$ cat src/rtl/sync_fifo.sv
// sync_fifo: single-clock byte FIFO with registered read data.
// A write is taken when WREN is high and the FIFO is not full. A read is
// taken when RDEN is high and the FIFO is not empty. Requests that would
// overflow or underflow are dropped, so they leave no trace in the state.
module sync_fifo #(
  parameter int DATA_WIDTH = 8,
  parameter int DEPTH      = 8,
  parameter int ADDR_WIDTH = 3
) (
  input  logic                  clk,
  input  logic                  rst,
  input  logic                  WREN,
  input  logic                  RDEN,
  input  logic [DATA_WIDTH-1:0] data_in,
  output logic                  full,
  output logic                  empty,
  output logic [DATA_WIDTH-1:0] data_out
);

  localparam logic [ADDR_WIDTH-1:0] PTR_ONE    = {{(ADDR_WIDTH-1){1'b0}}, 1'b1};
  localparam logic [ADDR_WIDTH:0]   CNT_ONE    = {{ADDR_WIDTH{1'b0}}, 1'b1};
  localparam logic [ADDR_WIDTH:0]   CNT_ZERO   = '0;
  localparam logic [ADDR_WIDTH:0]   CNT_FULL   = DEPTH[ADDR_WIDTH:0];

  logic [DATA_WIDTH-1:0] mem [DEPTH];
  logic [ADDR_WIDTH-1:0] wr_ptr;
  logic [ADDR_WIDTH-1:0] rd_ptr;
  logic [ADDR_WIDTH:0]   count;
  logic                  wr_ok;
  logic                  rd_ok;

  // Flags come straight from the registered count, so they track it with no lag.
  always_comb begin
    full  = (count == CNT_FULL);
    empty = (count == CNT_ZERO);
    wr_ok = WREN && !full;
    rd_ok = RDEN && !empty;
  end

  // Storage array; left unreset because stale contents are never observable.
  always_ff @(posedge clk) begin
    if (wr_ok) begin
      mem[wr_ptr] <= data_in;
    end
  end

  // Write pointer advances on every accepted write and wraps naturally.
  always_ff @(posedge clk or negedge rst) begin
    if (!rst) begin
      wr_ptr <= '0;
    end else if (wr_ok) begin
      wr_ptr <= wr_ptr + PTR_ONE;
    end
  end

  // Read pointer and registered read data; data_out holds when no read is taken.
  always_ff @(posedge clk or negedge rst) begin
    if (!rst) begin
      rd_ptr   <= '0;
      data_out <= '0;
    end else if (rd_ok) begin
      rd_ptr   <= rd_ptr + PTR_ONE;
      data_out <= mem[rd_ptr];
    end
  end

  // Occupancy: a simultaneous accepted read and write cancel out.
  always_ff @(posedge clk or negedge rst) begin
    if (!rst) begin
      count <= '0;
    end else begin
      unique case ({wr_ok, rd_ok})
        2'b10:   count <= count + CNT_ONE;
        2'b01:   count <= count - CNT_ONE;
        default: count <= count;
      endcase
    end
  end

`ifndef SYNTHESIS
  // Structural invariants of the occupancy flags.
  a_write_leaves_empty: assert property (@(posedge clk) disable iff (!rst)
    (empty && WREN) |=> !empty);
  a_read_leaves_full: assert property (@(posedge clk) disable iff (!rst)
    (full && RDEN) |=> !full);
  a_flags_exclusive: assert property (@(posedge clk) disable iff (!rst)
    !(full && empty));
`endif

endmodule

$ cat config.mk
export PLATFORM = asap7
export DESIGN_NAME = sync_fifo
export DESIGN_NICKNAME = d
export VERILOG_FILES = /design/src/rtl/sync_fifo.sv
export SDC_FILE = /design/constraint.sdc
export NUM_CORES = 1
export LEC_CHECK = 0
export ABC_AREA = 1
export ABC_CLOCK_PERIOD_IN_PS = 715
export BUFFER_PORTS_ARGS = -buffer_cell BUFx3_ASAP7_75t_R
export CAP_MARGIN = 20
export CORE_MARGIN = 1.2
export CORE_UTILIZATION = 55
export CORNER = TC
export DETAILED_ROUTE_END_ITERATION = 8
export PLACE_DENSITY_LB_ADDON = 0.1
export REMOVE_ABC_BUFFERS = 1
export SKIP_LAST_GASP = 1
export SYNTH_ARGS = -nofsm -noshare
export SYNTH_HDL_FRONTEND = slang
export SYNTH_SLANG_ARGS = --single-unit
export TNS_END_PERCENT = 1
$ cat constraint.sdc
# times in ps, capacitances in fF
create_clock -name clk -period 715 [get_ports clk]
set_input_delay 214.5 -clock clk [delete_from_list [all_inputs] [get_ports clk]]
set_output_delay 214.5 -clock clk [all_outputs]
set_load 5 [all_outputs]
==> results of run 1 <==
==> area by class of cell <==
type,count,share of cell area
multi-input combinational,342,0.489
sequential,82,0.377
tap,78,0.0336
inverter,45,0.0306
timing repair buffer,22,0.0293
clock buffer,16,0.0291
tie,18,0.0116
==> worst reg2reg max path: cells and delay by family, from the launching register on <==
| kind | cells | stage delay (ps) |
|---|---|---|
| and+or+nand+nor | 3 | 162 |
| AOI/OAI and AO/OA | 2 | 140 |
| DFF | 1 | 81 |
| buffers and inverters | 1 | 20 |
==> routing by layer <==
metal	up-vias	wire length [um]
M2	2368	495
M6	0	0
M4	18	97
M7	-	0
M1	1666	-
M5	0	21
M3	190	574
==> flip-flops by register name, indices dropped and copies added, names as in the netlist <==
signal    count
count         4
data_out      8
mem          64
rd_ptr        3
wr_ptr        3
==> cells in the mapped netlist <==
| cell | instances | share of area |
|---|---|---|
| FAx1 | 1 | 0.0032 |
| OA21x2 | 4 | 0.0064 |
| INVx1 | 40 | 0.028 |
| NAND2x2 | 8 | 0.018 |
| AND2x4 | 1 | 0.0023 |
| AND2x2 | 7 | 0.0097 |
| INVx4 | 1 | 0.0014 |
| INVx2 | 4 | 0.0037 |
| NOR2x2 | 2 | 0.0046 |
| DFFHQNx1 | 64 | 0.29 |
| DFFASRHQNx1 | 18 | 0.11 |
| OAI21x1 | 35 | 0.064 |
| BUFx4f | 2 | 0.0037 |
| NOR2x1 | 22 | 0.030 |
| BUFx6f | 6 | 0.014 |
| NAND3x1 | 1 | 0.0025 |
| TIEHIx1 | 1 | 0.00069 |
| AO21x1 | 85 | 0.12 |
| AOI21x1 | 21 | 0.039 |
| AND3x1 | 5 | 0.0069 |
| BUFx2 | 17 | 0.020 |
| XOR2x2 | 8 | 0.020 |
| BUFx3 | 5 | 0.0069 |
| NAND2x1 | 75 | 0.10 |
| OR3x1 | 66 | 0.091 |
| OR4x1 | 1 | 0.0016 |
==> layout by cell type (no fill, tap or decap), types with 7 or more instances in the layout <==
master       instances
AND2x2               7
NAND2x2              8
TIEHIx1             18
INVx1               40
BUFx3               21
NAND2x1             75
XOR2x2               8
DFFHQNx1            64
OR3x1               66
BUFx4                9
OAI21x1             35
DFFASRHQNx1         18
AO21x1              85
NOR2x1              22
AOI21x1             21
==> path summary, 6_finish.rpt <==
check	start	end	slack, ps	cells after the start
min in group asynchronous	rst	data_out[0]	147	1
hold reg to reg	mem[4][1]	mem[4][1]	64	2
setup reg to reg	count[3]	mem[1][1]	300	6
setup / recovery	count[2]	full	264	3
hold / removal	mem[4][1]	mem[4][1]	64	2
max in group asynchronous	rst	rd_ptr[0]	548	1
==> where the power goes <==
part	total, mW	internal [mW]	switching [mW]
registers	0.327	0.264	0.0632
logic	0.405	0.173	0.233
clock network	0.0951	0.0494	0.0457
==> cells by family after synthesis <==
kind of cell	synth area share
other	0.000690
AND/OR/NAND/NOR	0.271
adder cells (fa/ha/maj)	0.00322
AO/OA/AOI/OAI	0.227
flip-flops	0.402
buffers and inverters	0.0766
XOR/XNOR	0.0202
==> metrics by stage <==
step	worst slack (ps)	area (um2)
6_report	264	67.6
5_1_grt	255	67.6
4_1_cts	264	67.5
3_5_place_dp	197	65.5
3_3_place_gp	202	65.5
2_1_floorplan	251	61.4
==> results.json, run 1 <==
{
  "dp_hpwl_um": 807,
  "netlist_instances": 500,
  "io_pins": 22,
  "cts_tree": "done",
  "ys_ff_latch": 82,
  "postSynthAreaPerCell_um2": 0.127,
  "hp-class": "flip-flop to flip-flop",
  "dieArea_um2": 173,
  "power_density_nw_per_um2": 12200,
  "max_cap_violations": 0,
  "fin_util": 0.600,
  "required_ps": 500,
  "die_w_um": 13.1,
  "clk_path_buf_depth": 2,
  "drtIter0Drc": 154,
  "path_clk_slew_ps": 24,
  "finalSetupTns_ps": 0,
  "hold_violations": 0,
  "ys_seq_area_frac": 0.402,
  "drt_pass1_iterations": 4,
  "power_leakage_nw": 47.0,
  "insertion_delay_ps": 65,
  "cts.sinks": 82,
  "via_per_inst": 7.03,
  "final_cells": 603,
  "cp_slowest_cell": "DFFASRHQNx1",
  "cp_top_family": "flip-flops",
  "vias": 4242,
  "cts_hold_buf": 0,
  "holdWs_ps": 63.6,
  "drt_drc_violations_left": 0,
  "grt_pass1_wl_mm": 1.95,
  "final-setup-viol-count": 0,
  "ctsResizeCount": 0,
  "n_fill_cell": 610,
  "startpoint_type": "flip-flop",
  "grt_max_degree": 27,
  "critical_path_peak_fanout": 5,
  "overflow": 0,
  "grt_pass1_vias": 3945,
  "p_total_mw": 0.827,
  "regArea_um2": 25.5,
  "grt_use_m3": 0.165,
  "worstMarginPinSlew_ps": 209,
  "rsz0062_at_grt": "false",
  "relSlewSlack": 0.347,
  "endpoint_kind": "output port",
  "path_buf_inv": 1,
  "use_m2": 0.209,
  "cts_buffers": 9,
  "dpl.cell_count": 586,
  "ys_types": 26,
  "routabilityCongestion": 0.554,
  "netlist_area_um2": 63.4,
  "worstSetupPathType": "flip-flop to output port",
  "n_antenna_cell": 0,
  "postCtsSetupBuffers": 0,
  "layout-drive-gt1-share": 0.139,
  "fin_crit_sh": 0.630,
  "io_buffers": 21,
  "h-tree-depth": 3,
  "wl_mm": 1.19,
  "status": "finished clean",
  "clockRootBuffer": "BUFx4",
  "drv_slew": 0,
  "arrival_ps": 236,
  "multi_input_area_um2": 33.0,
  "max_clock_freq_mhz": 2220,
  "fin_crit_ps": 451,
  "nets": 533,
  "ir_worst_vdd_mv": 4.85,
  "grt_use_m4": 0.0221,
  "die_h_um": 13.1,
  "postRouteAntennaNets": 0,
  "wl_per_cell_um": 1.97,
  "rows": 39,
  "start_util": 0.563,
  "core_area_um2": 113,
  "cpPeakStageDelay_ps": 93,
  "areaGrowthSynthToFinish_pct": 6.60,
  "clock_skew_ps": 3.84,
  "busiest_layer": "M2",
  "grtUsageTotal": 0.0859,
  "crit_path_cell_trace": "NAND2x1 -> NOR2x1 -> BUFx3",
  "synth_warnings": 1
}
(Power assumes the default switching activity.)
==> run 2: changes to the inputs <==
--- a/config.mk
+++ b/config.mk
@@ -6,7 +6,7 @@
 export NUM_CORES = 1
 export LEC_CHECK = 0
 export ABC_AREA = 1
-export ABC_CLOCK_PERIOD_IN_PS = 715
+export ABC_CLOCK_PERIOD_IN_PS = 380
 export BUFFER_PORTS_ARGS = -buffer_cell BUFx3_ASAP7_75t_R
 export CAP_MARGIN = 20
 export CORE_MARGIN = 1.2
==> constraint.sdc (replaced) <==
# times in ps, capacitances in fF
create_clock -name clk -period 380 [get_ports clk]
set_input_delay 114 -clock clk [delete_from_list [all_inputs] [get_ports clk]]
set_output_delay 114 -clock clk [all_outputs]
set_load 5 [all_outputs]
==> run 2 against run 1 <==
Die area did not move. Largest cell class unchanged. Sequential share of layout area fell by 0.23 points. Total power rose by 87%. First-iteration DRC count fell by 44%. Clock skew fell by 0.13 ps. Via count rose by 0.57%. Global-route usage fell by 0.11 points. Count of clock-buffer cells in the layout fell by 1. Wire length rose by 0.84%. Combinational power rose by 98%. Critical path type is now flip-flop to flip-flop. Largest power group unchanged. Worst hold slack got worse by 16 ps.
==> results.json, run 2 (synthesis gave the netlist of run 1 again) <==
{
  "ctsResizeCount": 0,
  "grt_max_degree": 25,
  "setup_slack_ps": 26.7,
  "die_w_um": 13.1,
  "io_buffers": 21,
  "vias": 4266,
  "drt_drc_violations_left": 0,
  "endpoint_kind": "flip-flop",
  "cp_slowest_cell": "DFFASRHQNx1",
  "pre_cts_ws_ps": 25.4,
  "rsz0062_at_grt": "false",
  "fin_crit_ps": 353,
  "io_pins": 22,
  "cts.sinks": 82,
  "rows": 39,
  "die_h_um": 13.1,
  "grt_pass1_wl_mm": 1.93,
  "nets": 542,
  "wl_mm": 1.20,
  "clk_path_buf_depth": 2,
  "via_per_inst": 6.97,
  "final-setup-viol-count": 0,
  "startpoint_type": "flip-flop",
  "path_clk_slew_ps": 23,
  "postRouteAntennaNets": 0,
  "dp_hpwl_um": 826,
  "cpPeakStageDelay_ps": 92,
  "postCtsSetupBuffers": 0,
  "final_cell_mix": "AO21x1 (85), NAND2x1 (75), OR3x1 (66)",
  "clockRootBuffer": "BUFx4",
  "cts_buffers": 9,
  "worstSetupPathType": "flip-flop to flip-flop",
  "finalSetupTns_ps": 0,
  "max_cap_violations": 0,
  "reg_top3": "mem: 64 flops, data_out: 8 flops, count: 4 flops",
  "layout-drive-gt1-share": 0.154,
  "grt_pass1_vias": 3876,
  "holdWs_ps": 47.8,
  "hold_violations": 0,
  "largest_reg_flops": 64,
  "hp-class": "input pin to async pin",
  "worst_path_most_repeated_cell": "NAND2x1",
  "status": "finished clean",
  "insertion_delay_ps": 64,
  "arrival_ps": 402,
  "start_util": 0.563,
  "worstMarginPinSlew_ps": 171,
  "drt_pass1_iterations": 4,
  "largest_register": "mem",
  "grtUsageTotal": 0.0849,
  "drv_slew": 0,
  "dieArea_um2": 173,
  "routabilityCongestion": 0.557,
  "crit_path_cell_trace": "NAND2x1 -> OAI21x1 -> NAND2x2 -> INVx1 -> FAx1 -> XOR2x2 -> AND3x1 -> NOR2x1 -> NAND2x1",
  "clock_skew_ps": 3.71,
  "areaGrowthSynthToFinish_pct": 7.26,
  "cts_tree": "done",
  "h-tree-depth": 3,
  "core_area_um2": 113,
  "power_density_nw_per_um2": 22700,
  "overflow": 0,
  "n_antenna_cell": 0,
  "final_common_cell": "AO21x1",
  "p_total_mw": 1.55,
  "ir_worst_vdd_mv": 9.93,
  "max_clock_freq_mhz": 2830,
  "drtIter0Drc": 86,
  "relSlewSlack": 0.465,
  "critical_path_peak_fanout": 7,
  "cts_hold_buf": 0,
  "fin_crit_sh": 0.930,
  "power_leakage_nw": 47.5,
  "wl_per_cell_um": 1.96,
  "required_ps": 428
}
==> run 2: changes by cell type in the layout (fill, tap and decap cells not counted), sizes merged <==
cell | previous run | this run
INV | 45 | 46
BUF | 38 | 46
==> run 2: final timing paths <==
check	start	endpoint	slack, ps	cells after the start
max	count[2]	count[2]	27	9
min	rst	count[1]	48	1
max reg2reg	count[2]	count[2]	27	9
min reg2reg	mem[4][0]	mem[4][0]	63	2
max in group asynchronous	rst	data_out[2]	311	1
min in group clk	mem[4][0]	mem[4][0]	63	2
==> run 2: where the power goes <==
| part | internal [mW] | switching [mW] |
|---|---|---|
| clock | 0.0679 | 0.0851 |
| sequential | 0.496 | 0.0961 |
| combinational | 0.334 | 0.468 |
==> run 2: stage by stage <==
| step | utilization | cell area (um2) | instances |
|---|---|---|---|
| 6_report | 0.604 | 68.0 | 612 |
| 5_1_grt | 0.604 | 68.0 | 612 |
| 4_1_cts | 0.604 | 68.0 | 612 |
| 3_5_place_dp | 0.590 | 66.4 | 596 |
| 3_3_place_gp | 0.590 | 66.4 | 596 |
| 2_1_floorplan | - | 61.4 | 487 |
==> run 2: critical path, delay by kind of cell, from the launching register on <==
family	cells	cell delay, ps
AO/OA/AOI/OAI	1	38
XOR/XNOR	1	32
adder cells (fa/ha/maj)	1	27
buffers and inverters	1	19
flip-flops	1	92
AND/OR/NAND/NOR	5	128
==> run 2: per-layer routing <==
metal,vias up,track usage,routed length [um]
M7,-,0,0
M4,18,0.0223,97
M6,0,0,0
M2,2359,0.214,511
M5,0,0.0183,16
M1,1684,-,-
M3,205,0.159,575
==> run 2: layout make-up <==
cell class                      count  area (um2)
Tap cell                           78        2.27
Inverter                           45        2.07
Multi-Input combinational cell    342        33.0
Clock buffer                       15        1.53
Sequential cell                    82        25.5
Timing Repair Buffer               31        2.77
Clock inverter                      1      0.0729
Fill cell                         635        44.6
Tie cell                           18       0.787
==> run 3: changes to the inputs <==
--- a/config.mk
+++ b/config.mk
@@ -14,6 +14,7 @@
 export CORNER = TC
 export DETAILED_ROUTE_END_ITERATION = 8
 export PLACE_DENSITY_LB_ADDON = 0.1
+export RECOVER_POWER = 25
 export REMOVE_ABC_BUFFERS = 1
 export SKIP_LAST_GASP = 1
 export SYNTH_ARGS = -nofsm -noshare
==> run 3 against run 2 <==
Core utilization decreased by 0.065 points. Non-clock buffer count unchanged. Cell count unchanged. Worst setup slack got worse by 0.52 ps. First-iteration DRC count unchanged. Clock power about the same. Combinational power about the same. Flip-flop and latch count unchanged. Global-route usage unchanged. Fmax decreased by 0.15%. Clock skew about the same. Critical path type unchanged. Largest power group unchanged.
==> results.json, run 3 (synthesis gave the netlist of run 1 again) <==
{
  "status": "finished clean",
  "endpoint_kind": "flip-flop",
  "final-setup-viol-count": 0,
  "postCtsSetupBuffers": 0,
  "io_pins": 22,
  "drv_slew": 0,
  "vias": 4258,
  "hp-class": "input pin to async pin",
  "io_buffers": 21,
  "power_leakage_nw": 47.4,
  "grt_pass1_vias": 3876,
  "cp-startpoint": "count[2]",
  "ctsResizeCount": 0,
  "areaGrowthSynthToFinish_pct": 7.15,
  "max_clock_freq_mhz": 2830,
  "start_util": 0.563,
  "drt_drc_violations_left": 0,
  "final_cell_mix": "AO21x1 (85), NAND2x1 (76), OR3x1 (66)",
  "overflow": 0,
  "n_antenna_cell": 0,
  "cts.sinks": 82,
  "clockRootBuffer": "BUFx4",
  "rsz0062_at_grt": "false",
  "drt_pass1_iterations": 4,
  "grtUsageTotal": 0.0849,
  "fin_crit_ps": 354,
  "dieArea_um2": 173,
  "wl_per_cell_um": 1.96,
  "ir_worst_vdd_mv": 9.93,
  "worstMarginPinSlew_ps": 171,
  "layout-drive-gt1-share": 0.152,
  "hold_violations": 0,
  "path_clk_slew_ps": 23,
  "routabilityCongestion": 0.557,
  "h-tree-depth": 3,
  "largest_reg_flops": 64,
  "r2r-start": "count[2]",
  "cts_tree": "done",
  "cts_buffers": 9,
  "wl_mm": 1.20,
  "die_h_um": 13.1,
  "largest_register": "mem",
  "nets": 542,
  "clock_skew_ps": 3.71,
  "rows": 39,
  "power_density_nw_per_um2": 22700,
  "insertion_delay_ps": 64,
  "reg_top3": "mem: 64 flops, data_out: 8 flops, count: 4 flops",
  "max_cap_violations": 0,
  "relSlewSlack": 0.466,
  "final_common_cell": "AO21x1",
  "dp_hpwl_um": 826,
  "startpoint_type": "flip-flop",
  "fin_crit_sh": 0.931,
  "critical_path_peak_fanout": 7,
  "cts_hold_buf": 0,
  "reg2reg_depth": 9,
  "finalSetupTns_ps": 0,
  "required_ps": 428,
  "grt_max_degree": 25,
  "clk_path_buf_depth": 2,
  "worstSetupPathType": "flip-flop to flip-flop",
  "p_total_mw": 1.55,
  "core_area_um2": 113,
  "die_w_um": 13.1,
  "arrival_ps": 402,
  "grt_pass1_wl_mm": 1.93,
  "via_per_inst": 6.96,
  "drtIter0Drc": 86,
  "postRouteAntennaNets": 0
}
==> run 3: cell count changes in the layout (fill, tap and decap cells not counted) <==
| cell | previous run | this run |
|---|---|---|
| BUFx2 | 2 | 3 |
| BUFx3 | 30 | 29 |
| NAND2x1 | 75 | 76 |
| NAND2x2 | 8 | 7 |
==> run 3: stage by stage <==
step	area (um2)	util	hold slack (ps)	instances	worst slack [ps]
3_3_place_gp	66.4	0.590	63.2	596	31.4
5_1_grt	68.0	0.604	54.3	612	13.4
4_1_cts	68.0	0.604	47.5	612	28.1
2_1_floorplan	61.4	-	61.8	487	13.3
6_report	68.0	0.604	56.9	612	26.2
3_5_place_dp	66.4	0.590	63.1	596	25.4
==> run 3: power breakdown <==
group / switching, mW / internal, mW / total [mW]
clock network: 0.0851 / 0.0679 / 0.153
registers: 0.0948 / 0.496 / 0.591
logic: 0.468 / 0.333 / 0.801
==> run 3: area by class of cell <==
| class | count | area (um2) |
|---|---|---|
| Tie cell | 18 | 0.787 |
| Tap cell | 78 | 2.27 |
| Clock buffer | 15 | 1.53 |
| Inverter | 45 | 2.07 |
| Timing Repair Buffer | 31 | 2.76 |
| Sequential cell | 82 | 25.5 |
| Multi-Input combinational cell | 342 | 33.0 |
| Clock inverter | 1 | 0.0729 |
| Fill cell | 635 | 44.6 |
==> run 3: path summary, 6_finish.rpt <==
kind                       slack, ps           to
hold reg to reg                   63    mem[4][0]
max in group asynchronous        299  data_out[2]
hold / removal                    57     count[1]
setup reg to reg                  26     count[2]
setup / recovery                  26     count[2]
min in group clk                  63    mem[4][0]
==> run 3: layer usage <==
| layer | vias up | track usage | wire length [um] |
|---|---|---|---|
| M1 | 1684 | - | - |
| M2 | 2358 | 0.214 | 513 |
| M3 | 198 | 0.159 | 575 |
| M4 | 18 | 0.0223 | 95 |
| M5 | 0 | 0.0183 | 16 |
| M6 | 0 | 0 | 0 |
| M7 | - | 0 | 0 |
==> run 3: critical path, stage by stage, from the launching register on <==
cell	delay (ps)
DFFASRHQNx1	92
NAND2x1	37
OAI21x1	39
NAND2x2	41
INVx1	19
FAx1	27
XOR2x2	32
AND3x1	27
NOR2x1	13
NAND2x1	12
